This design was run with modified .lib files in place of the original ASAP7 PDK's. Gate delays, capacitances and power were changed (see the excerpt below), so these are not the results of the original ASAP7. The PDK's .lef, .gds and wire RC files are unchanged.

`config.mk`:
```
export PLATFORM = asap7
export DESIGN_NAME = mem_responder
export DESIGN_NICKNAME = d
export VERILOG_FILES = /design/src/rtl/mem_responder_pkg.sv /design/src/rtl/mem_array.sv /design/src/rtl/mem_responder.sv
export SDC_FILE = /design/constraint.sdc
export NUM_CORES = 1
export LEC_CHECK = 0
export ABC_AREA = 1
export BUFFER_PORTS_ARGS = -buffer_cell BUFx2_ASAP7_75t_R
export CAP_MARGIN = 20
export CORE_MARGIN = 2
export CORE_UTILIZATION = 50
export CORNER = TC
export CTS_CLUSTER_DIAMETER = 15
export CTS_CLUSTER_SIZE = 12
export DETAILED_ROUTE_END_ITERATION = 10
export PLACE_DENSITY = 0.74
export SYNTH_ARGS = -nofsm -noshare
export SYNTH_HDL_FRONTEND = slang
export SYNTH_SLANG_ARGS = --single-unit
export TC_NLDM_LIB_FILES = /design/modified/asap7sc7p5t_AO_RVT_TT_nldm_211120.lib /design/modified/asap7sc7p5t_INVBUF_RVT_TT_nldm_220122.lib /design/modified/asap7sc7p5t_OA_RVT_TT_nldm_211120.lib /design/modified/asap7sc7p5t_SIMPLE_RVT_TT_nldm_211120.lib /design/modified/asap7sc7p5t_SEQ_RVT_TT_nldm_220123.lib
```
`constraint.sdc`:
```
# times in ps, capacitances in fF
create_clock -name clk -period 350 [get_ports clk]
set_input_delay 17.5 -clock clk [delete_from_list [all_inputs] [get_ports clk]]
set_output_delay 17.5 -clock clk [all_outputs]
set_load 1 [all_outputs]
```
`src/rtl/mem_responder_pkg.sv`:
```
// Shared types and constants for the mem_responder memory slave.
package mem_responder_pkg;

  localparam int MEM_ADDR_W = 5;
  localparam int MEM_DATA_W = 8;

  typedef enum logic [2:0] {
    M_IDLE  = 3'd0,
    M_READ  = 3'd1,
    M_WRITE = 3'd2,
    M_LOAD  = 3'd3,
    M_ERR   = 3'd4
  } mem_state_t;

endpackage

```
`src/rtl/mem_array.sv`:
```
// Single-write-port storage with a registered, write-first read port.
module mem_array
  import mem_responder_pkg::*;
#(
  parameter int ADDR_WIDTH = MEM_ADDR_W,
  parameter int DATA_WIDTH = MEM_DATA_W
) (
  input  logic                  clk,
  input  logic                  rst,
  input  logic                  we,
  input  logic [ADDR_WIDTH-1:0] waddr,
  input  logic [DATA_WIDTH-1:0] wdata,
  input  logic                  re,
  input  logic [ADDR_WIDTH-1:0] raddr,
  output logic [DATA_WIDTH-1:0] rdata
);

  localparam int DEPTH = 1 << ADDR_WIDTH;

  logic [DATA_WIDTH-1:0] mem [DEPTH];

  // Storage write port.
  // NOTE: the array has no reset so it maps onto RAM; contents survive rst.
  always_ff @(posedge clk) begin
    if (we) begin
      mem[waddr] <= wdata;
    end
  end

  // Read register: cleared by reset, otherwise holds until the next read.
  // NOTE: sequential state uses <= so every flop samples pre-edge values.
  always_ff @(posedge clk) begin
    if (rst) begin
      rdata <= '0;
    end else if (re) begin
      rdata <= (we && (waddr == raddr)) ? wdata : mem[raddr];
    end
  end

endmodule

```
`src/rtl/mem_responder.sv`:
```
// CPU/host memory responder: strobe-decoding FSM, write-edge detection,
// sticky conflict error, and a mem_array for storage.
module mem_responder
  import mem_responder_pkg::*;
#(
  parameter int ADDR_WIDTH = MEM_ADDR_W,
  parameter int DATA_WIDTH = MEM_DATA_W
) (
  input  logic                  clk,
  input  logic                  rst,
  input  logic [ADDR_WIDTH-1:0] addr,
  input  logic [DATA_WIDTH-1:0] data_in,
  input  logic                  mem_rd,
  input  logic                  mem_wr,
  input  logic                  ld_en,
  input  logic [ADDR_WIDTH-1:0] ld_addr,
  input  logic [DATA_WIDTH-1:0] ld_data,
  output logic [DATA_WIDTH-1:0] data_out,
  output logic                  data_valid,
  output logic                  wr_done,
  output logic                  err
);

  mem_state_t state;
  mem_state_t state_next;

  logic       prev_wr;
  logic [1:0] strobe_cnt;
  logic       conflict;
  logic       do_read;
  logic       do_commit;
  logic       do_load;

  assign strobe_cnt = {1'b0, mem_rd} + {1'b0, mem_wr} + {1'b0, ld_en};
  assign conflict   = (strobe_cnt > 2'd1);

  // State register.
  always_ff @(posedge clk) begin
    if (rst) begin
      state <= M_IDLE;
    end else begin
      state <= state_next;
    end
  end

  // Next-state decode: M_ERR is absorbing; otherwise the strobe selects.
  // NOTE: defaulting every always_comb output first prevents inferred latches.
  always_comb begin
    state_next = state;
    if (state != M_ERR) begin
      if (conflict)    state_next = M_ERR;
      else if (mem_rd) state_next = M_READ;
      else if (mem_wr) state_next = M_WRITE;
      else if (ld_en)  state_next = M_LOAD;
      else             state_next = M_IDLE;
    end
  end

  // Action decode: nothing happens in M_ERR, on a conflict, or under reset.
  always_comb begin
    do_read   = 1'b0;
    do_commit = 1'b0;
    do_load   = 1'b0;
    err       = (state == M_ERR);
    if ((state != M_ERR) && !conflict && !rst) begin
      do_read   = mem_rd;
      do_commit = mem_wr && !prev_wr;
      do_load   = ld_en;
    end
  end

  // Registered handshakes and the write-edge history.
  always_ff @(posedge clk) begin
    if (rst) begin
      data_valid <= 1'b0;
      wr_done    <= 1'b0;
      prev_wr    <= 1'b0;
    end else begin
      data_valid <= do_read;
      wr_done    <= do_commit;
      prev_wr    <= mem_wr;
    end
  end

  mem_array #(
    .ADDR_WIDTH (ADDR_WIDTH),
    .DATA_WIDTH (DATA_WIDTH)
  ) u_mem_array (
    .clk   (clk),
    .rst   (rst),
    .we    (do_commit || do_load),
    .waddr (do_load ? ld_addr : addr),
    .wdata (do_load ? ld_data : data_in),
    .re    (do_read),
    .raddr (addr),
    .rdata (data_out)
  );

endmodule

```
`asap7_excerpts/config.mk`:
```
# Some lines of asap7/config.mk
# The design's config.mk overrides what is set with ?=.
export DONT_USE_CELLS          = *x1p*_ASAP7* *xp*_ASAP7*
export DONT_USE_CELLS          += SDF* ICG*
export PLACE_DENSITY ?= 0.60
export MIN_ROUTING_LAYER       ?= M2
export MIN_CLK_ROUTING_LAYER   ?= M4
export MAX_ROUTING_LAYER       ?= M7
```
`asap7_excerpts/tech.lef`:
```
# Some lines of asap7/lef/asap7_tech_1x_201209.lef
LAYER M1
  TYPE ROUTING ;
  DIRECTION VERTICAL ;
  PITCH 0.036 ;
  WIDTH 0.018 ;
END M1
LAYER M2
  TYPE ROUTING ;
  DIRECTION HORIZONTAL ;
  WIDTH 0.018 ;
  PITCH 0.045 0.036 ;
END M2
LAYER M3
  TYPE ROUTING ;
  DIRECTION VERTICAL ;
  PITCH 0.036 ;
  WIDTH 0.018 ;
END M3
LAYER M4
  TYPE ROUTING ;
  DIRECTION HORIZONTAL ;
  PITCH 0.048 ;
  WIDTH 0.024 ;
END M4
LAYER M5
  TYPE ROUTING ;
  DIRECTION VERTICAL ;
  PITCH 0.048 ;
  WIDTH 0.024 ;
END M5
LAYER M6
  TYPE ROUTING ;
  DIRECTION HORIZONTAL ;
  PITCH 0.064 ;
  WIDTH 0.032 ;
END M6
LAYER M7
  TYPE ROUTING ;
  DIRECTION VERTICAL ;
  PITCH 0.064 ;
  WIDTH 0.032 ;
  TYPE ROUTING ;
  DIRECTION VERTICAL ;
END M7
# Some lines of asap7/lef/asap7sc7p5t_28_R_1x_220121a.lef
SITE asap7sc7p5t
  CLASS CORE ;
  SIZE 0.054 BY 0.270 ;
END asap7sc7p5t
```
`asap7_excerpts/setRC.tcl`:
```
# Some lines of asap7/setRC.tcl
# Resistance in kohm and capacitance in fF, per um of wire. Final timing uses extracted values instead.
set_layer_rc -layer M2 -resistance 4.62311E-02 -capacitance 1.84542E-01
set_layer_rc -layer M3 -resistance 3.63251E-02 -capacitance 1.53955E-01
set_layer_rc -layer M4 -resistance 2.03083E-02 -capacitance 1.89434E-01
set_layer_rc -layer M5 -resistance 1.93005E-02 -capacitance 1.71593E-01
set_layer_rc -layer M6 -resistance 1.18619E-02 -capacitance 1.76146E-01
set_layer_rc -layer M7 -resistance 1.25311E-02 -capacitance 1.47030E-01
set_wire_rc -signal -resistance 3.23151E-02 -capacitance 1.73323E-01
set_wire_rc -clock -resistance 5.13971E-02 -capacitance 1.44549E-01
```
`asap7_excerpts/modified/cells.lib`:
```
/* modified .lib (not the original values) */
/* An excerpt, not the whole library; the values are the modified ones that the flow read. Cells:
   for some kinds of gate, the type with the most instances after synthesis of the first run. It
   also covers part of the worst setup path after synthesis of the first run. Delay tables are given
   for some arcs of that path, cut to the rows and columns near its slews and loads. Where several
   tables fit an arc's edges, the slowest sets its delay; tables that set no delay on this path are
   left out. The other tables are samples, cut to their first index points. All files have the units
   and conditions of the first. Everything else is left out. */
/* /design/modified/asap7sc7p5t_AO_RVT_TT_nldm_211120.lib (modified) */
library (asap7sc7p5t_AO_RVT_TT_nldm_211120) {
  delay_model : table_lookup;
  capacitive_load_unit (1,ff);
  leakage_power_unit : "1pW";
  time_unit : "1ps";
  voltage_unit : "1V";
  nom_voltage : 0.7;
  lu_table_template (delay_template_7x7_x1) {
    variable_1 : input_net_transition;
    variable_2 : total_output_net_capacitance;
  }
  power_lut_template (power_template_7x7_x1) {
    variable_1 : input_transition_time;
    variable_2 : total_output_net_capacitance;
  }
  cell (AO21x1_ASAP7_75t_R) {
    area : 0.08748;
    leakage_power () {
      value : 205.053;
    }
    pin (Y) {
      direction : output;
      function : "(A1 * A2) + (B)";
      timing () {
        related_pin : "A1";
        timing_sense : positive_unate;
        timing_type : combinational;
        cell_rise (delay_template_7x7_x1) {
          index_1 ("5, 10");
          index_2 ("0.72, 1.44, 2.88");
          values ( \
            "17.5016, 20.9368, 27.1787", \
            "18.6646, 22.098, 28.3343" \
          );
        }
      }
      internal_power () {
        related_pin : "B";
        when : "(!A1 * !A2)";
        rise_power (power_template_7x7_x1) {
          index_1 ("5, 10, 20");
          index_2 ("0.72, 1.44, 2.88");
          values ( \
            "0.082879, 0.0862033, 0.0889249", \
            "0.0794678, 0.0826043, 0.085426", \
            "0.0761255, 0.078769, 0.0823296" \
          );
        }
      }
    }
    pin (A1) {
      direction : input;
      capacitance : 0.45038;
    }
    pin (A2) {
      direction : input;
      capacitance : 0.461716;
    }
    pin (B) {
      direction : input;
      capacitance : 0.462297;
    }
  }
}
/* /design/modified/asap7sc7p5t_INVBUF_RVT_TT_nldm_220122.lib (modified) */
library (asap7sc7p5t_INVBUF_RVT_TT_nldm_211120) {
  lu_table_template (delay_template_7x7_x1) {
    variable_1 : input_net_transition;
    variable_2 : total_output_net_capacitance;
  }
  cell (BUFx2_ASAP7_75t_R) {
    area : 0.0729;
    leakage_power () {
      value : 208.732;
    }
    pin (Y) {
      direction : output;
      function : "A";
      timing () {
        related_pin : "A";
        timing_sense : positive_unate;
        timing_type : combinational;
        cell_rise (delay_template_7x7_x1) {
          index_1 ("40, 80, 160");
          index_2 ("5.76, 11.52");
          values ( \
            "49.7447, 65.227", \
            "59.7841, 75.3497", \
            "73.2941, 88.8967" \
          );
        }
      }
    }
    pin (A) {
      direction : input;
      capacitance : 0.550307;
    }
  }
  cell (INVx1_ASAP7_75t_R) {
    area : 0.04374;
    leakage_power () {
      value : 101.294;
    }
    pin (Y) {
      direction : output;
      function : "!A";
      timing () {
        related_pin : "A";
        timing_sense : negative_unate;
        timing_type : combinational;
        cell_rise (delay_template_7x7_x1) {
          index_1 ("10, 20, 40");
          index_2 ("1.44, 2.88");
          values ( \
            "14.9845, 22.3336", \
            "19.6965, 27.3023", \
            "26.7012, 36.4246" \
          );
        }
      }
    }
    pin (A) {
      direction : input;
      capacitance : 0.446348;
    }
  }
}
/* /design/modified/asap7sc7p5t_OA_RVT_TT_nldm_211120.lib (modified) */
library (asap7sc7p5t_OA_RVT_TT_nldm_211120) {
  lu_table_template (delay_template_7x7_x1) {
    variable_1 : input_net_transition;
    variable_2 : total_output_net_capacitance;
  }
  power_lut_template (power_template_7x7_x1) {
    variable_1 : input_transition_time;
    variable_2 : total_output_net_capacitance;
  }
  cell (OAI21x1_ASAP7_75t_R) {
    area : 0.11664;
    leakage_power () {
      value : 322.195;
    }
    pin (Y) {
      direction : output;
      function : "(!A1 * !A2) + (!B)";
      timing () {
        related_pin : "B";
        timing_sense : negative_unate;
        timing_type : combinational;
        when : "(!A1 * A2)";
        cell_rise (delay_template_7x7_x1) {
          index_1 ("10, 20");
          index_2 ("0.72, 1.44");
          values ( \
            "7.90663, 9.59438", \
            "10.4628, 12.7676" \
          );
        }
      }
      internal_power () {
        related_pin : "B";
        when : "(!A1 * A2)";
        rise_power (power_template_7x7_x1) {
          index_1 ("5, 10");
          index_2 ("0.72, 1.44");
          values ( \
            "0.295814, 0.298991", \
            "0.287197, 0.292952" \
          );
        }
      }
    }
    pin (A1) {
      direction : input;
      capacitance : 0.956664;
    }
    pin (A2) {
      direction : input;
      capacitance : 0.819147;
    }
    pin (B) {
      direction : input;
      capacitance : 1.07559;
    }
  }
}
/* /design/modified/asap7sc7p5t_SIMPLE_RVT_TT_nldm_211120.lib (modified) */
library (asap7sc7p5t_SIMPLE_RVT_TT_nldm_211120) {
  lu_table_template (delay_template_7x7_x1) {
    variable_1 : input_net_transition;
    variable_2 : total_output_net_capacitance;
  }
  cell (AND2x2_ASAP7_75t_R) {
    area : 0.08748;
    leakage_power () {
      value : 229.173;
    }
    pin (Y) {
      direction : output;
      function : "(A * B)";
      timing () {
        related_pin : "A";
        timing_sense : positive_unate;
        timing_type : combinational;
        cell_rise (delay_template_7x7_x1) {
          index_1 ("5, 10");
          index_2 ("1.44, 2.88, 5.76");
          values ( \
            "26.6854, 31.6061, 40.1555", \
            "28.3488, 33.2547, 41.837" \
          );
        }
      }
    }
    pin (A) {
      direction : input;
      capacitance : 0.381828;
    }
    pin (B) {
      direction : input;
      capacitance : 0.415794;
    }
  }
  cell (NAND2x1_ASAP7_75t_R) {
    area : 0.08748;
    leakage_power () {
      value : 128.642;
    }
    pin (Y) {
      direction : output;
      function : "(!A) + (!B)";
    }
    pin (A) {
      direction : input;
      capacitance : 1.03969;
    }
    pin (B) {
      direction : input;
      capacitance : 1.03985;
    }
  }
  cell (NAND2x2_ASAP7_75t_R) {
    area : 0.1458;
    pin (Y) {
      direction : output;
      function : "(!A) + (!B)";
      timing () {
        related_pin : "A";
        timing_sense : negative_unate;
        timing_type : combinational;
        cell_fall (delay_template_7x7_x1) {
          index_1 ("20, 40, 80");
          index_2 ("2.88, 5.76");
          values ( \
            "13.295, 17.8779", \
            "16.5057, 21.8936", \
            "20.7058, 27.599" \
          );
        }
      }
    }
    pin (A) {
      direction : input;
      capacitance : 2.01815;
    }
    pin (B) {
      direction : input;
      capacitance : 2.1415;
    }
  }
  cell (NOR2x1_ASAP7_75t_R) {
    area : 0.08748;
    leakage_power () {
      value : 141.148;
    }
    pin (Y) {
      direction : output;
      function : "(!A * !B)";
      timing () {
        related_pin : "A";
        timing_sense : negative_unate;
        timing_type : combinational;
        cell_rise (delay_template_7x7_x1) {
          index_1 ("5, 10");
          index_2 ("0.72, 1.44, 2.88");
          values ( \
            "16.0483, 20.8997, 30.457", \
            "18.6483, 23.538, 33.145" \
          );
        }
      }
    }
    pin (A) {
      direction : input;
      capacitance : 0.911238;
    }
    pin (B) {
      direction : input;
      capacitance : 0.925634;
    }
  }
  cell (OR3x1_ASAP7_75t_R) {
    area : 0.08748;
    leakage_power () {
      value : 190.658;
    }
    pin (Y) {
      direction : output;
      function : "(A) + (B) + (C)";
      timing () {
        related_pin : "A";
        timing_sense : positive_unate;
        timing_type : combinational;
        cell_rise (delay_template_7x7_x1) {
          index_1 ("5, 10");
          index_2 ("0.72, 1.44");
          values ( \
            "13.8369, 17.0196", \
            "15.5796, 18.7563" \
          );
        }
      }
    }
    pin (A) {
      direction : input;
      capacitance : 0.514613;
    }
    pin (B) {
      direction : input;
      capacitance : 0.481164;
    }
    pin (C) {
      direction : input;
      capacitance : 0.481413;
    }
  }
}
/* /design/modified/asap7sc7p5t_SEQ_RVT_TT_nldm_220123.lib (modified) */
library (asap7sc7p5t_SEQ_RVT_TT_nldm_220123) {
  lu_table_template (delay_template_7x7) {
    variable_1 : input_net_transition;
    variable_2 : total_output_net_capacitance;
  }
  power_lut_template (passive_power_template_7x1) {
    variable_1 : input_transition_time;
  }
  cell (DFFHQNx1_ASAP7_75t_R) {
    area : 0.2916;
    leakage_power () {
      value : 470.961;
    }
    pin (QN) {
      direction : output;
      function : "IQN";
      timing () {
        related_pin : "CLK";
        timing_sense : non_unate;
        timing_type : rising_edge;
        cell_fall (delay_template_7x7) {
          index_1 ("5, 10");
          index_2 ("0.72, 1.44, 2.88");
          values ( \
            "48.1203, 53.6668, 62.4816", \
            "49.9634, 55.5085, 64.3241" \
          );
        }
      }
    }
    pin (CLK) {
      direction : input;
      capacitance : 0.403526;
      internal_power () {
        when : "(!D * !QN)";
        fall_power (passive_power_template_7x1) {
          index_1 ("5, 10, 20");
          values ( \
            "0.350041, 0.347947, 0.344349" \
          );
        }
      }
    }
    pin (D) {
      direction : input;
      capacitance : 0.474999;
    }
    ff (IQN,IQNN) {
      clocked_on : "CLK";
      next_state : "!D";
    }
  }
}
```
Results with the modified .lib:
Yosys cells after proc, flatten, opt, wreduce, memory -nomap -nowiden:

Memories as Yosys holds them, arrays and structs flattened. A register that Yosys moved wholly into a read port is not among the register bits.
Index checks and enable logic that the tools add are counted.
Widths: inputs -> output; s select.

* $add $sub $neg: 2
* multipliers: 0
* div/mod/pow operators: 0
* $lt $le $gt $ge: 1
* equality and inequality tests: 2
* shift operators: 0
* multiplexer cells: 11
* bitwise logic cells: 0
* reduce and logical (&&, ||, !) cells: 7

Operators with widths (number)
* $mux 8: 1
* $mux 2: 3
* $mux 1: 5
* $mux 5: 1
* $eq 3x3->1 const B: 1
* $logic_and 1x1->1: 3
* $logic_not 1->1: 3
* $mux 3: 1
* $ne 3x3->1 const B: 1
* $add 1x1->2: 1
* $add 2x1->2: 1
* $gt 2x1->1 const B: 1
* $logic_or 1x1->1: 1

* register bits after elaboration: 6
* latch bits: 0
* RAM bits: 256
* bits in read-only memories: 0
* input bits: 31
* output and inout bits: 11
* logic and storage cells: 28
* memories kept: 1

Memory list
* u_mem_array.mem: depth 32, bits a word 8, rd ports 1, clocked after Yosys merged registers in 1, write ports 1, RTL line mem_array.sv:20 `logic [DATA_WIDTH-1:0] mem [DEPTH];`

Longest topological paths before layout:

Gate-level depths: netlist of the first run.

* word-level depth: 10
* mapped depth: 13
* mapped depth without buffers: 11

Hierarchy:

From an unflattened synthesis of the first run, not the netlist that was laid out.

* cell total of the unflattened synthesis: 1597
* area total of the unflattened synthesis: 207.692 µm²

Modules (own cells, without submodules)
* mem_array: times used 1, cells each 1518, area each 198.580 µm², sequential area each 76.982 µm²
* mem_responder: times used 1, cells each 79, area each 9.112 µm², sequential area each 1.750 µm²

Worst setup path after synthesis of the first run:

Ideal clock, no wire load.

* path kind: reg2reg
* start point: register state[0]
* end point: memory u_mem_array.mem[4][0] in the netlist's numbering
* setup time: 22.1 ps
* arrival: 326.0 ps
* required time: 327.9 ps
* path slack: 1.9 ps
* stages on the path, launching flop included: 12
* buffers on the path: 2
* period minus slack after synthesis: 348.1 ps
* path through: DFFHQNx1 NAND2x1 OAI21x1 INVx1 NAND2x2 BUFx6f OAI21x1 NAND2x2 NAND3x1 BUFx2 OAI21x1 OAI21x1

* longest elaborated chain between the ends: 7
* elaborated cells on any way between the ends: 10
* those cells by class: eq/ne (1); mux (6); reduce/logical (3)

Ends and longest elaborated chain
* start, declared: RTL line mem_responder.sv:24 `mem_state_t state;`
* start signal, assigned: RTL line mem_responder.sv:42 `state <= state_next;`
* $ne 3x3->1 (*): RTL line mem_responder.sv:65 `if ((state != M_ERR) && !conflict && !rst) begin`
* $logic_and 1x1->1 (*) (2 in a row): RTL line mem_responder.sv:65
* $mux 1: RTL line mem_responder.sv:65
* $logic_or 1x1->1: RTL line mem_responder.sv:91 `.we (do_commit || do_load),`
* $mux 1: RTL line mem_array.sv:25 `if (we) begin`
* $mux 1 (not written as such): RTL line mem_array.sv:26 `mem[waddr] <= wdata;`
* end, declared: RTL line mem_array.sv:20

Every way passes the cells marked *; elsewhere a longest branch is shown, timed or not.

Final worst setup path of the first run:

* start point: register state[1]
* end point: memory u_mem_array.mem[20][6] in the netlist's numbering

The elaborated chain is that of the path after synthesis.

Use of the excerpt's cells after synthesis of the first run:

Instances and area
* OAI21x1: number 548, total area 63.919 µm²
* INVx1: number 283, total area 12.378 µm²
* DFFHQNx1: number 270, total area 78.732 µm²
* AO21x1: number 178, total area 15.571 µm²
* NAND2x1: number 105, total area 9.185 µm²
* BUFx2: number 94, total area 6.853 µm²
* OR3x1: number 17, total area 1.487 µm²
* NAND2x2: number 10, total area 1.458 µm²
* NOR2x1: number 8, total area 0.700 µm²
* AND2x2: number 3, total area 0.262 µm²
* other types (10): number 230, total area 25.632 µm²
* all cells: number 1746, total area 216.178 µm²

Cell delays on the worst setup path before layout of the first run:

Ideal clock, no wire load.

* path kind: reg2reg
* launch clock arrival: 0.0 ps

Arc by arc
* DFFHQNx1: pins CLK to QN, transitions rise to fall, input transition 0.0 ps, fanout 1, output load 1.00 fF, cell delay 48.4 ps
* NAND2x1: pins A to Y, transitions fall to rise, input transition 22.4 ps, fanout 2, output load 1.27 fF, cell delay 19.2 ps
* OAI21x1: pins A2 to Y, transitions rise to fall, input transition 21.0 ps, fanout 2, output load 1.16 fF, cell delay 13.2 ps
* INVx1: pins A to Y, transitions fall to rise, input transition 15.7 ps, fanout 2, output load 2.61 fF, cell delay 23.7 ps
* NAND2x2: pins B to Y, transitions rise to fall, input transition 33.8 ps, fanout 9, output load 7.42 fF, cell delay 24.8 ps
* BUFx6f: pins A to Y, transitions fall to fall, input transition 31.8 ps, fanout 10, output load 5.84 fF, cell delay 36.4 ps
* OAI21x1: pins A2 to Y, transitions fall to rise, input transition 16.1 ps, fanout 3, output load 3.34 fF, cell delay 24.5 ps
* NAND2x2: pins A to Y, transitions rise to fall, input transition 41.3 ps, fanout 4, output load 5.43 fF, cell delay 21.5 ps
* NAND3x1: pins A to Y, transitions fall to rise, input transition 27.4 ps, fanout 5, output load 3.39 fF, cell delay 29.3 ps
* BUFx2: pins A to Y, transitions rise to rise, input transition 45.9 ps, fanout 10, output load 8.19 fF, cell delay 57.8 ps
* OAI21x1: pins A2 to Y, transitions rise to fall, input transition 53.5 ps, fanout 1, output load 1.08 fF, cell delay 17.6 ps
* OAI21x1: pins B to Y, transitions fall to rise, input transition 19.5 ps, fanout 1, output load 0.48 fF, cell delay 9.6 ps

* arrival: 326.0 ps
* required time: 327.9 ps
* path slack: 1.9 ps

Results with the modified .lib:
==> results of run 1 <==
[sequential cells by signal, indices dropped and copies added, names as in the netlist]
name	flops
u_mem_array.mem	256
u_mem_array.rdata	8
state	3
data_valid	1
prev_wr	1
wr_done	1
[worst paths after layout]
check	end	slack, ps
worst max-delay path	u_mem_array.mem[20][6]	-31
worst max register to register	u_mem_array.mem[20][6]	-31
worst min-delay path	u_mem_array.rdata[2]	7
worst min register to register	u_mem_array.mem[8][0]	65
[report_power, final]
group / switching, µW / internal, µW
sequential: 55.2 / 693
combinational: 352 / 209
clock: 270 / 248
[cell type report]
| class | instances | share of cell area |
|---|---|---|
| Clock buffer | 28 | 0.02023 |
| Inverter | 291 | 0.05354 |
| Multi-Input combinational cell | 1050 | 0.4728 |
| Sequential cell | 270 | 0.3223 |
| Tap cell | 152 | 0.01814 |
| Timing Repair Buffer | 246 | 0.1130 |
[cells by family after synthesis]
| kind of cell | Yosys count |
|---|---|
| AND/OR/NAND/NOR | 153 |
| AO/OA/AOI/OAI | 896 |
| flip-flops | 270 |
| buffers and inverters | 427 |
[timing repair]
item,4_1_cts,5_1_grt
pin swaps,6,8
hold buffers,74,0
endpoints found under the setup margin,261,264
gates cloned,2,7
setup buffers,5,1
resized for setup,75,26
hold endpoints to repair,270,0
[stage by stage]
step	setup TNS, ps	cells	util	power [µW]
6_report	-4089	2037	0.5741	1827
5_1_grt	-6517	2037	0.5741	1895
4_1_cts	-3807	2029	0.5688	1820
3_5_place_dp	-5084	1920	0.5333	1298
3_3_place_gp	-4385	1920	0.5333	1288
2_1_floorplan	0	1746	-	1205
[layer usage]
metal  global-route usage  up-vias  share of wire
M7                      0        -              0
M6                      0        0              0
M5                0.01247        2          0.020
M4                0.01781       79           0.12
M3                 0.1981     1087           0.49
M2                 0.2426     8867           0.37
M1                      -     6017              -
[worst max-delay path: cells and delay by family (launching register included)]
family / cells / cell delay (ps)
AO/OA/AOI/OAI: 4 / 111
AND/OR/NAND/NOR: 4 / 98
buffers and inverters: 2 / 81
flip-flops: 1 / 58
[placed cells by master (no fill, tap or decap)]
master,count
AND2x2_ASAP7_75t_R,3
AND3x1_ASAP7_75t_R,1
AO21x1_ASAP7_75t_R,178
AOI211x1_ASAP7_75t_R,9
AOI21x1_ASAP7_75t_R,115
BUFx12f_ASAP7_75t_R,20
BUFx2_ASAP7_75t_R,114
BUFx24_ASAP7_75t_R,3
BUFx3_ASAP7_75t_R,47
BUFx4_ASAP7_75t_R,4
BUFx4f_ASAP7_75t_R,2
BUFx5_ASAP7_75t_R,1
BUFx6f_ASAP7_75t_R,59
BUFx8_ASAP7_75t_R,24
DFFHQNx1_ASAP7_75t_R,270
INVx1_ASAP7_75t_R,278
INVx2_ASAP7_75t_R,7
INVx3_ASAP7_75t_R,2
INVx4_ASAP7_75t_R,3
INVx5_ASAP7_75t_R,1
NAND2x1_ASAP7_75t_R,84
NAND2x2_ASAP7_75t_R,32
NAND3x1_ASAP7_75t_R,5
NAND3x2_ASAP7_75t_R,3
NOR2x1_ASAP7_75t_R,8
OA21x2_ASAP7_75t_R,46
OAI21x1_ASAP7_75t_R,548
OR2x2_ASAP7_75t_R,1
OR3x1_ASAP7_75t_R,17
==> metrics.json, run 1 <==
{
  "status": "finished, violations left",
  "violated_checks": "setup timing",
  "crit_path_frequent_cell": "NAND2x1_ASAP7_75t_R",
  "arrival_ps": 503,
  "core-area_um2": 425.5,
  "io_pins": 42,
  "core.rowCount": 76,
  "regArea_um2": 78.73,
  "portBuffers": 41,
  "dieArea_um2": 614.7,
  "cp.required_ps": 472,
  "hold_ws_ps": 7.172,
  "worst_slew_pin_slew_ps": 193.5,
  "min-delay-start": "addr[4]",
  "drt-pass1-iter-count": 4,
  "timing.slew.headroom": 0.3952,
  "postSynthCellCount": 1746,
  "fp.dieH_um": 24.79,
  "synth_common_cells": "OAI21x1_ASAP7_75t_R (548), INVx1_ASAP7_75t_R (283), DFFHQNx1_ASAP7_75t_R (270)",
  "cts_root_buf": "BUFx4_ASAP7_75t_R",
  "post-route-min-period_ps": 380.8,
  "worst_setup_path_end_kind": "flop",
  "synth_compound_area_frac": 0.4588,
  "critPathKind": "flop to flop",
  "postSynthNetCount": 1777,
  "routedLengthm2_um": 1900,
  "worst-r2r-cell-count": 10,
  "holdCritPathClass": "input port to flop",
  "synth.yosys.warnings": 1,
  "areaGrowthSynthToFinish_pct": 13.00,
  "mappedNetlistArea_um2": 216.2,
  "synth.avg_cell_area_um2": 0.1238,
  "critPathMaxFanout": 14,
  "synth_fa_ha_area_frac": 0,
  "setup_viol": 256,
  "synth-main-ff-cell": "DFFHQNx1_ASAP7_75t_R",
  "floorplan.initialDensity": 0.5081,
  "synth_comb_area_leader": "compound AO/OA/AOI/OAI gates",
  "diodes": 0,
  "grt_setup_unrepaired": "true",
  "post_route_cells_drive_above_1_share": 0.1973,
  "timing.clock.skew_ps": 9.929,
  "worstSetupStartpointType": "flop",
  "cts_buffers": 26,
  "maximum_resistive_drop_on_vdd_mv": 3.114,
  "fmax_mhz": 2626,
  "hold_viol_final": 0,
  "timing.final.crit_share": 1.088,
  "detailed_place.area_um2": 226.9,
  "grt_pass1_vias": 14020,
  "fraction_of_the_mapped_netlist_area_in_simple_logic_gates": 0.06731,
  "avgRoutedWirePerCell_um": 2.515,
  "most_frequent_cell_after_synthesis": "OAI21x1_ASAP7_75t_R",
  "grt_max_degree": 89,
  "clk_pin_slew_ps": 22,
  "pwrdens_nw_per_um2": 7480,
  "postLayoutSetupSlackWorst_ps": -30.83,
  "dp_hpwl_um": 3433,
  "routabilityCongestion": 0.5846,
  "clock_path_buffers": 3,
  "postLayoutCellArea_um2": 244.3,
  "chipWidth_um": 24.79,
  "cp_slowest_stage_delay_ps": 58,
  "layout.nets": 1916,
  "yosys.cell_types.count": 20,
  "postSynthRegisterBits": 270,
  "yosys.area_share.xor_xnor": 0,
  "pre_cts_ws_ps": -26.96,
  "cts_tree": "done",
  "cpMaxStageDelayCell": "DFFHQNx1_ASAP7_75t_R",
  "netlist.area_leader.share": 0.3642,
  "track_usage": 0.09752,
  "grt-ovfl-total": 0,
  "viasPerCell": 7.880,
  "synth.yosys.seq_area_share": 0.3642,
  "cts_sinks": 270,
  "detailroute.wirelength.m3_um": 2523,
  "synthArstFlopShare": 0,
  "num_vias": 16050,
  "antenna_violating_nets_post_route": 0,
  "drc_violations_left": 0,
  "rr_startpoint": "state[1]",
  "routed-wl-m4_um": 598,
  "first_pass_grt_wire_length_um": 7790,
  "report.final.slew_viol_count": 0,
  "clk_latency_ps": 143,
  "multiInputGateArea_um2": 115.5,
  "drt_wl_total_um": 5124,
  "worst_setup_path_startpoint": "state[1]",
  "final.fill_count": 2065,
  "total_leakage_power_uw": 0.4429,
  "cts-htree-levels": 1,
  "synthTopCellsByArea": "DFFHQNx1_ASAP7_75t_R (36%), OAI21x1_ASAP7_75t_R (30%), AO21x1_ASAP7_75t_R (7.2%)",
  "whs_path_depth": 6,
  "critical_path.cell_chain": "NAND2x1, OAI21x1, AOI211x1, BUFx6f, NAND2x1, NAND2x2, AOI211x1, NAND2x1, BUFx6f, OAI21x1",
  "synth_largest_area_cell": "DFFHQNx1_ASAP7_75t_R",
  "max_cap_violations": 0,
  "detail_route.iter0.violations": 240
}
Note: power is estimated with default switching activity, not from simulation.
==> run 2: changes to the inputs <==
Settings changed: SYNTH_HIERARCHICAL from default to 1, SYNTH_MINIMUM_KEEP_SIZE from default to 0.
Clock period 350 ps to 340 ps, I/O delays scaled along.
Results with the modified .lib:
==> run 2 against run 1 <==
  * The flow still finishes with violations (setup timing)
  * Sequential share of layout area increased by 1.5 points
  * Final area decreased by 4.5%
  * Critical path type unchanged
  * Critical endpoint is now u_mem_array/mem[12][0]
  * Hold slack got worse by 0.67 ps
==> metrics.json, run 2 <==
{
  "detail_route.iter0.violations": {"value": 195, "change": "-19%"},
  "pwr-share-comb": {"value": 0.281, "change": "-0.026"},
  "grt_max_degree": {"value": 66, "change": "-26%"},
  "cts_buffers": {"value": 26, "change": "unchanged"},
  "worstSetupStartpointType": "flop",
  "postSynthRegisterBits": {"value": 270, "change": "unchanged"},
  "cellInternalPower": {"value": 1217, "unit": "µW", "change": "+5.9%"},
  "detailroute.wirelength.m3": {"value": 2396, "unit": "µm", "change": "-5.0%"},
  "num_vias": {"value": 14750, "change": "-8.1%"},
  "pwr-share-clk": {"value": 0.289, "change": "+0.005"},
  "cts_sinks": {"value": 270, "change": "unchanged"},
  "worst_slew_pin_slew": {"value": 172.3, "unit": "ps", "change": "-21.21 ps"},
  "status": "finished, violations left",
  "multiInputGateArea": {"value": 115.4, "unit": "µm²", "change": "-0.11%"},
  "largest_register_ff_count": {"value": 256, "change": "unchanged"},
  "clk_pin_slew": {"value": 23, "unit": "ps", "change": "about the same"},
  "report.final.slew_viol_count": {"value": 0, "change": "unchanged"},
  "synth_common_cells": "NAND2x1_ASAP7_75t_R (445), DFFHQNx1_ASAP7_75t_R (270), OA21x2_ASAP7_75t_R (267)",
  "synth.yosys.warnings": {"value": 33, "change": "+32"},
  "postSynthCellCount": {"value": 1597, "change": "-8.5%"},
  "post-route-min-period": {"value": 372.5, "unit": "ps", "change": "-8.328 ps"},
  "rr_startpoint": "state[0]",
  "clk_latency": {"value": 142, "unit": "ps", "change": "about the same"},
  "fin_setup_tns": {"value": -5043, "unit": "ps", "change": "-954.6 ps"},
  "critPathKind": "flop to flop",
  "synth.yosys.seq_area_share": {"value": 0.3791, "change": "+0.01488"},
  "post_route_cells_drive_above_1_share": {"value": 0.3478, "change": "+0.1505"},
  "most_frequent_cell_after_synthesis": "NAND2x1_ASAP7_75t_R",
  "grt_pass1_vias": {"value": 13130, "change": "-6.4%"},
  "pwr-share-seq": {"value": 0.430, "change": "+0.021"},
  "final_common_cell": "NAND2x1_ASAP7_75t_R",
  "fp.dieH": {"value": 24.38, "unit": "µm", "change": "-1.7%"},
  "whs_path_depth": {"value": 6, "change": "unchanged"},
  "timing.final.crit_share": {"value": 1.096, "change": "+0.007508"},
  "r2r_setup_slack": {"value": -33, "unit": "ps", "change": "-2 ps"},
  "synth-main-ff-cell": "DFFHQNx1_ASAP7_75t_R",
  "placed_cells_incl_taps": {"value": 1749, "change": "-8.9%"},
  "viasPerCell": {"value": 7.672, "change": "-2.6%"},
  "worst-r2r-cell-count": {"value": 10, "change": "unchanged"},
  "violated_checks": "setup timing",
  "core.rowCount": {"value": 74, "change": "-2.6%"},
  "yosys.cell_types.count": {"value": 25, "change": "+25%"},
  "biggestRegsByFlops": "u_mem_array/mem (256), u_mem_array/rdata (8), state (3)",
  "fmax": {"value": 2685, "unit": "MHz", "change": "+2.2%"},
  "min-delay-start": "ld_en",
  "synthTopCellsByArea": "DFFHQNx1_ASAP7_75t_R (38%), NAND2x1_ASAP7_75t_R (19%), OA21x2_ASAP7_75t_R (13%)",
  "drt-pass1-iter-count": {"value": 4, "change": "unchanged"},
  "max_cap_violations": {"value": 0, "change": "unchanged"},
  "areaGrowthSynthToFinish_pct": 12.33,
  "diodes": {"value": 0, "change": "unchanged"},
  "worst_setup_path_end_kind": "flop",
  "holdCritPathClass": "input port to flop",
  "arrival": {"value": 500, "unit": "ps", "change": "-3 ps"},
  "total_leakage_power": {"value": 0.4009, "unit": "µW", "change": "-9.5%"},
  "drt_wl_total": {"value": 4831, "unit": "µm", "change": "-5.7%"},
  "hold_viol_final": {"value": 0, "change": "unchanged"},
  "timing.slew.headroom": {"value": 0.4615, "change": "+0.06629"},
  "cts_root_buf": "BUFx4_ASAP7_75t_R",
  "final.fill_count": {"value": 1923, "change": "-6.9%"},
  "synth_largest_area_cell": "DFFHQNx1_ASAP7_75t_R",
  "min_to": "state[0]",
  "mappedNetlistArea": {"value": 207.7, "unit": "µm²", "change": "-3.9%"},
  "dieArea": {"value": 594.4, "unit": "µm²", "change": "-3.3%"},
  "cell_count_final_fillers_out": {"value": 1922, "change": "-5.6%"},
  "synth.avg_cell_area": {"value": 0.1301, "unit": "µm²", "change": "+5.0%"},
  "track_usage": {"value": 0.09443, "change": "-0.003085"},
  "grt-ovfl-total": {"value": 0, "change": "unchanged"},
  "critPathMaxFanout": {"value": 8, "change": "-6"},
  "sw_frac_of_total": {"value": 0.3391, "change": "-0.03174"},
  "drc_violations_left": {"value": 0, "change": "unchanged"},
  "grt_setup_unrepaired": "true",
  "cts_tree": "done",
  "total_switching_power": {"value": 624.9, "unit": "µW", "change": "-7.8%"},
  "postSynthNetCount": {"value": 1628, "change": "-8.4%"},
  "setup_viol": {"value": 262, "change": "+2.3%"},
  "routed-wl-m4": {"value": 459, "unit": "µm", "change": "-23%"},
  "postLayoutSetupSlackWorst": {"value": -32.50, "unit": "ps", "change": "-1.672 ps"},
  "portBuffers": {"value": 41, "change": "unchanged"},
  "layout.nets": {"value": 1805, "change": "-5.8%"},
  "synthArstFlopShare": {"value": 0, "change": "unchanged"},
  "pwrdens": {"value": 7898, "unit": "nW/µm²", "change": "+5.6%"},
  "antenna_violating_nets_post_route": {"value": 0, "change": "unchanged"},
  "r2r-end": "u_mem_array/mem[12][0]",
  "chipWidth": {"value": 24.38, "unit": "µm", "change": "-1.7%"},
  "floorplan.initialDensity": {"value": 0.5120, "change": "+0.003915"},
  "dp_hpwl": {"value": 2885, "unit": "µm", "change": "-16%"},
  "io_pins": {"value": 42, "change": "unchanged"},
  "routedLengthm2": {"value": 1827, "unit": "µm", "change": "-3.8%"},
  "clock_path_buffers": {"value": 3, "change": "unchanged"},
  "cts-htree-levels": {"value": 1, "change": "unchanged"},
  "first_pass_grt_wire_length": {"value": 7232, "unit": "µm", "change": "-7.2%"},
  "cp.required": {"value": 467, "unit": "ps", "change": "-5 ps"},
  "maximum_resistive_drop_on_vdd": {"value": 3.320, "unit": "mV", "change": "+6.6%"},
  "regMostFlops": "u_mem_array/mem",
  "timing.clock.skew": {"value": 9.182, "unit": "ps", "change": "-0.7465 ps"},
  "routabilityCongestion": {"value": 0.5901, "change": "+0.94%"},
  "avgRoutedWirePerCell": {"value": 2.514, "unit": "µm", "change": "about the same"},
  "core-area": {"value": 405.7, "unit": "µm²", "change": "-4.7%"},
  "netlist.area_leader.share": {"value": 0.3791, "change": "+0.01488"},
  "layout_common_cells": "NAND2x1_ASAP7_75t_R (443), DFFHQNx1_ASAP7_75t_R (270), OA21x2_ASAP7_75t_R (267), AOI21x1_ASAP7_75t_R (219), BUFx2_ASAP7_75t_R (113)",
  "regArea": {"value": 78.73, "unit": "µm²", "change": "unchanged"}
}
run 2: changes by cell type after synthesis, sizes merged, moves of 4 or more:
cell / before / now
BUF: 136 / 120
AOI21: 115 / 219
OR3: 17 / 13
INV: 291 / 98
NAND2: 115 / 460
NAND3: 8 / 1
AOI211: 9 / 5
OAI21: 548 / 83
AO21: 178 / 55
NOR2: 8 / 0
OA21: 46 / 267
run 2: per-layer routing:
| metal | vias up | global-route usage | share of wire |
|---|---|---|---|
| M1 | 5602 | - | - |
| M2 | 8214 | 0.2282 | 0.38 |
| M3 | 831 | 0.1968 | 0.50 |
| M4 | 98 | 0.01330 | 0.095 |
| M5 | 0 | 0.01765 | 0.030 |
| M6 | 0 | 0 | 0 |
| M7 | - | 0 | 0 |
run 2: repair_timing:
action                                  CTS  global route
endpoints found under the setup margin  261           265
setup buffers                            15            18
cloned                                   33             6
hold endpoints to repair                270             1
hold buffers                             72             1
resized for setup                        55            29
pin swaps                                41            27
run 2: cells by family (layout without fill, tap and decap cells):
group,after synthesis,after routing,synth area share
and+or+nand+nor,476,501,0.2057
AOI/OAI and AO/OA,630,630,0.3292
DFF,270,270,0.3791
xor gates and xnor gates,3,3,0.002317
buffers and inverters,218,370,0.08375
run 2: how the worst max path moves through the flow:
stage / start / to / cells after the start
2_1_floorplan: state[0] / u_mem_array/mem[9][5] / 14
5_1_grt: state[0] / u_mem_array/mem[12][1] / 10
3_5_place_dp: state[0] / u_mem_array/rdata[0] / 10
6_report: state[0] / u_mem_array/mem[12][0] / 10
3_3_place_gp: state[0] / u_mem_array/rdata[3] / 10
4_1_cts: state[0] / u_mem_array/mem[18][1] / 10
run 2: area by class of cell:
type,count,share of cell area
repair inverters,7,0.002375
multi-input cells,1134,0.4945
well taps,148,0.01850
inverters,98,0.02369
flip-flops and latches,270,0.3375
repair buffers,237,0.1023
clock buffers,28,0.02119
run 2: power by group through the flow:
stage | logic [µW] | clock network (µW) | registers (µW)
after floorplan | 416 | 0 | 807
after global placement | 472 | 0 | 814
after detailed placement | 478 | 0 | 815
after CTS | 506 | 533 | 792
after global routing | 543 | 563 | 799
final | 518 | 532 | 792
run 2: stage by stage:
step           setup slack [ps]  total power, µW  area [µm²]    util  hold slack [ps]
6_report                 -32.50             1843       233.3  0.5751            6.505
2_1_floorplan            -54.74             1223       209.9       -            11.10
5_1_grt                  -39.87             1904       233.3  0.5751           0.5107
3_3_place_gp             -39.60             1286       213.1  0.5253            65.88
4_1_cts                  -23.62             1831       229.8  0.5663           0.4590
3_5_place_dp             -43.39             1293       213.1  0.5253            66.47
run 2: critical path: stages, from the launching register on:
cell and delay [ps]:
DFFHQNx1_ASAP7_75t_R 57, NAND2x1_ASAP7_75t_R 22, OAI21x1_ASAP7_75t_R 33, OAI21x1_ASAP7_75t_R 23
OAI21x1_ASAP7_75t_R 25, BUFx6f_ASAP7_75t_R 33, OR3x1_ASAP7_75t_R 43, INVx4_ASAP7_75t_R 30
NAND2x1_ASAP7_75t_R 40, NAND2x1_ASAP7_75t_R 22, OA21x2_ASAP7_75t_R 25
==> run 3: changes to the inputs <==
Settings changed: SYNTH_HIERARCHICAL 1 to default, SYNTH_MINIMUM_KEEP_SIZE 0 to default.
Results with the modified .lib:
==> run 3 against run 2 <==
  * The run still ends with setup timing unresolved
  * First-iteration DRC count grew 43%
  * Power grew 1.7%
  * Fmax shrank 1.1%
  * Hold slack gained 1.2 ps
  * Sequential share of layout area shrank 1.1 points
  * Count of clock-buffer cells in the layout is the same
  * Clock skew grew 1.4 ps
  * Worst setup slack lost 4.0 ps
  * Critical endpoint is now u_mem_array.mem[28][6]
  * Highest routed layer is now M7
==> metrics.json, run 3 (same netlist as run 1, synthesis figures left out) <==
{
  "status": "finished, violations left",
  "violated_checks": "setup timing",
  "cpMaxStageDelayCell": "DFFHQNx1_ASAP7_75t_R",
  "dieArea": {"value": 614.7, "unit": "µm²", "change": "+3.4%"},
  "dp_hpwl": {"value": 3350, "unit": "µm", "change": "+16%"},
  "clk_pin_slew": {"value": 23, "unit": "ps", "change": "about the same"},
  "fin_setup_tns": {"value": -6927, "unit": "ps", "change": "-1884 ps"},
  "hold_ws": {"value": 7.664, "unit": "ps", "change": "+1.159 ps"},
  "postLayoutCellArea": {"value": 241.0, "unit": "µm²", "change": "+3.3%"},
  "maximum_resistive_drop_on_vdd": {"value": 3.170, "unit": "mV", "change": "-4.5%"},
  "regMostFlops": "u_mem_array.mem",
  "floorplan.initialDensity": {"value": 0.5081, "change": "-0.003915"},
  "r2r_setup_slack": {"value": -36, "unit": "ps", "change": "-4 ps"},
  "detailed_place.area": {"value": 226.0, "unit": "µm²", "change": "+6.1%"},
  "critical_path.cell_chain": "NAND2x1, OAI21x1, AOI211x1, BUFx6f, NAND2x1, OAI21x1, NAND2x1, INVx3, NAND2x1, BUFx6f, OAI21x1",
  "timing.final.crit_share": {"value": 1.107, "change": "+0.01166"},
  "total_leakage_power": {"value": 0.4310, "unit": "µW", "change": "+7.5%"},
  "areaGrowthSynthToFinish_pct": 11.48,
  "worst-r2r-cell-count": {"value": 11, "change": "+1"},
  "report.final.slew_viol_count": {"value": 0, "change": "unchanged"},
  "cp_slowest_stage_delay": {"value": 60, "unit": "ps", "change": "+3 ps"},
  "fmax": {"value": 2656, "unit": "MHz", "change": "-1.1%"},
  "detail_route.iter0.violations": {"value": 278, "change": "+43%"},
  "arrival": {"value": 509, "unit": "ps", "change": "+9 ps"},
  "pwrdens": {"value": 7776, "unit": "nW/µm²", "change": "-1.6%"},
  "largest_register_ff_count": {"value": 256, "change": "unchanged"},
  "worst_setup_path_end_kind": "flop",
  "drc_violations_left": {"value": 0, "change": "unchanged"},
  "grt-ovfl-total": {"value": 0, "change": "unchanged"},
  "crit_path_frequent_cell": "NAND2x1_ASAP7_75t_R",
  "pre_cts_ws": {"value": -44.85, "unit": "ps", "change": "-1.456 ps"},
  "cts-htree-levels": {"value": 1, "change": "unchanged"},
  "holdCritPathClass": "input port to flop",
  "num_vias": {"value": 15860, "change": "+7.6%"},
  "cts_buffers": {"value": 26, "change": "unchanged"},
  "diodes": {"value": 0, "change": "unchanged"},
  "setup_viol": {"value": 264, "change": "+0.76%"},
  "clk_latency": {"value": 144, "unit": "ps", "change": "+2 ps"},
  "grt_pass1_vias": {"value": 14070, "change": "+7.2%"},
  "avgRoutedWirePerCell": {"value": 2.510, "unit": "µm", "change": "-0.13%"},
  "postLayoutSetupSlackWorst": {"value": -36.47, "unit": "ps", "change": "-3.964 ps"},
  "whs_path_depth": {"value": 8, "change": "+2"},
  "timing.slew.headroom": {"value": 0.6129, "change": "+0.1514"},
  "rr_startpoint": "state[1]",
  "drt-pass1-iter-count": {"value": 4, "change": "unchanged"},
  "max_cap_violations": {"value": 0, "change": "unchanged"},
  "cp.required": {"value": 472, "unit": "ps", "change": "+5 ps"},
  "layout_common_cells": "OAI21x1_ASAP7_75t_R (548), INVx1_ASAP7_75t_R (279), DFFHQNx1_ASAP7_75t_R (270), AO21x1_ASAP7_75t_R (178), AOI21x1_ASAP7_75t_R (115)",
  "post-route-util": {"value": 0.5664, "change": "-0.008707"},
  "min-delay-start": "addr[1]",
  "hold_viol_final": {"value": 0, "change": "unchanged"},
  "core-area": {"value": 425.5, "unit": "µm²", "change": "+4.9%"},
  "track_usage": {"value": 0.09696, "change": "+0.002530"},
  "layout.nets": {"value": 1896, "change": "+5.0%"},
  "cts_root_buf": "BUFx4_ASAP7_75t_R",
  "biggestRegsByFlops": "u_mem_array.mem (256), u_mem_array.rdata (8), state (3)",
  "cts_sinks": {"value": 270, "change": "unchanged"},
  "chipWidth": {"value": 24.79, "unit": "µm", "change": "+1.7%"},
  "first_pass_grt_wire_length": {"value": 7727, "unit": "µm", "change": "+6.8%"},
  "grt_max_degree": {"value": 56, "change": "-15%"},
  "routabilityCongestion": {"value": 0.6097, "change": "+3.3%"},
  "post-route-min-period": {"value": 376.5, "unit": "ps", "change": "+3.964 ps"},
  "core.rowCount": {"value": 76, "change": "+2.7%"},
  "worstSetupStartpointType": "flop",
  "fp.dieH": {"value": 24.79, "unit": "µm", "change": "+1.7%"},
  "min_to": "u_mem_array.rdata[7]",
  "drt_wl_total": {"value": 5063, "unit": "µm", "change": "+4.8%"},
  "critPathMaxFanout": {"value": 13, "change": "+5"},
  "critPathKind": "flop to flop",
  "final_common_cell": "OAI21x1_ASAP7_75t_R",
  "io_pins": {"value": 42, "change": "unchanged"},
  "grt_setup_unrepaired": "true",
  "post_route_cells_drive_above_1_share": {"value": 0.1887, "change": "-0.1591"},
  "worst_setup_path_startpoint": "state[1]",
  "timing.clock.skew": {"value": 10.61, "unit": "ps", "change": "+1.432 ps"},
  "cts_tree": "done",
  "worst_slew_pin_slew": {"value": 123.9, "unit": "ps", "change": "-48.45 ps"},
  "portBuffers": {"value": 41, "change": "unchanged"},
  "antenna_violating_nets_post_route": {"value": 0, "change": "unchanged"},
  "r2r-end": "u_mem_array.mem[28][6]",
  "clock_path_buffers": {"value": 3, "change": "unchanged"},
  "viasPerCell": {"value": 7.863, "change": "+2.5%"}
}
==> run 3: changes by cell type in the layout (fill, tap and decap cells not counted), moves of 104 or more <==
cell	change
AO21x1_ASAP7_75t_R	+123
AOI21x1_ASAP7_75t_R	-104
INVx1_ASAP7_75t_R	+211
NAND2x1_ASAP7_75t_R	-363
OA21x2_ASAP7_75t_R	-221
OAI21x1_ASAP7_75t_R	+465
==> run 3: power breakdown <==
part	leakage, µW	internal, µW	switching, µW	total, µW
logic	0.297	210	359	569
clock network	0.0104	255	280	535
registers	0.123	713	56.4	769
total	0.431	1180	695	1870
==> run 3: worst max-delay path by stage <==
stage	cells after the start	slack, ps	endpoint
after detailed placement	12	-45	u_mem_array.mem[21][6]
after global routing	12	-48	u_mem_array.mem[28][6]
after CTS	11	-30	u_mem_array.mem[20][0]
after global placement	10	-38	u_mem_array.mem[5][7]
after floorplan	11	-8	u_mem_array.mem[12][0]
final	11	-36	u_mem_array.mem[28][6]
==> run 3: layout make-up <==
type	count	area [µm²]
tap	152	4.432
multi-input combinational	1049	115.2
sequential	270	78.73
inverter	291	13.02
fill	2139	184.5
clock buffer	28	4.943
timing repair buffer	227	24.68
==> run 3: per-stage QoR <==
| stage | power (µW) | cells |
|---|---|---|
| floorplan | 1241 | 1746 |
| global placement | 1323 | 1908 |
| detailed placement | 1334 | 1908 |
| CTS | 1871 | 2016 |
| global route | 1944 | 2017 |
| finish | 1874 | 2017 |
==> run 3: metal layers <==
layer	GRT usage	wire, µm	share of wire
M2	0.2368	1863	0.37
M3	0.1988	2506	0.49
M4	0.01775	581	0.11
M5	0.01408	105	0.021
M6	0	0	0
M7	0.001095	6	0.0012
==> run 3: what timing repair did <==
| action | 4_1_cts | 5_1_grt |
|---|---|---|
| pin swaps | 9 | 0 |
| hold endpoints to repair | 270 | 0 |
| setup buffers | 7 | 1 |
| gates resized for setup | 66 | 4 |
| endpoints found under the setup margin | 264 | 264 |
| hold buffers | 71 | 0 |
| cloned | 2 | 0 |
==> run 3: worst max-delay path: cells and delay by family, from the launching register on <==
kind            cells  cell delay (ps)
compound gates      4               73
flops               1               60
simple gates        4               95
buf+inv             3              123
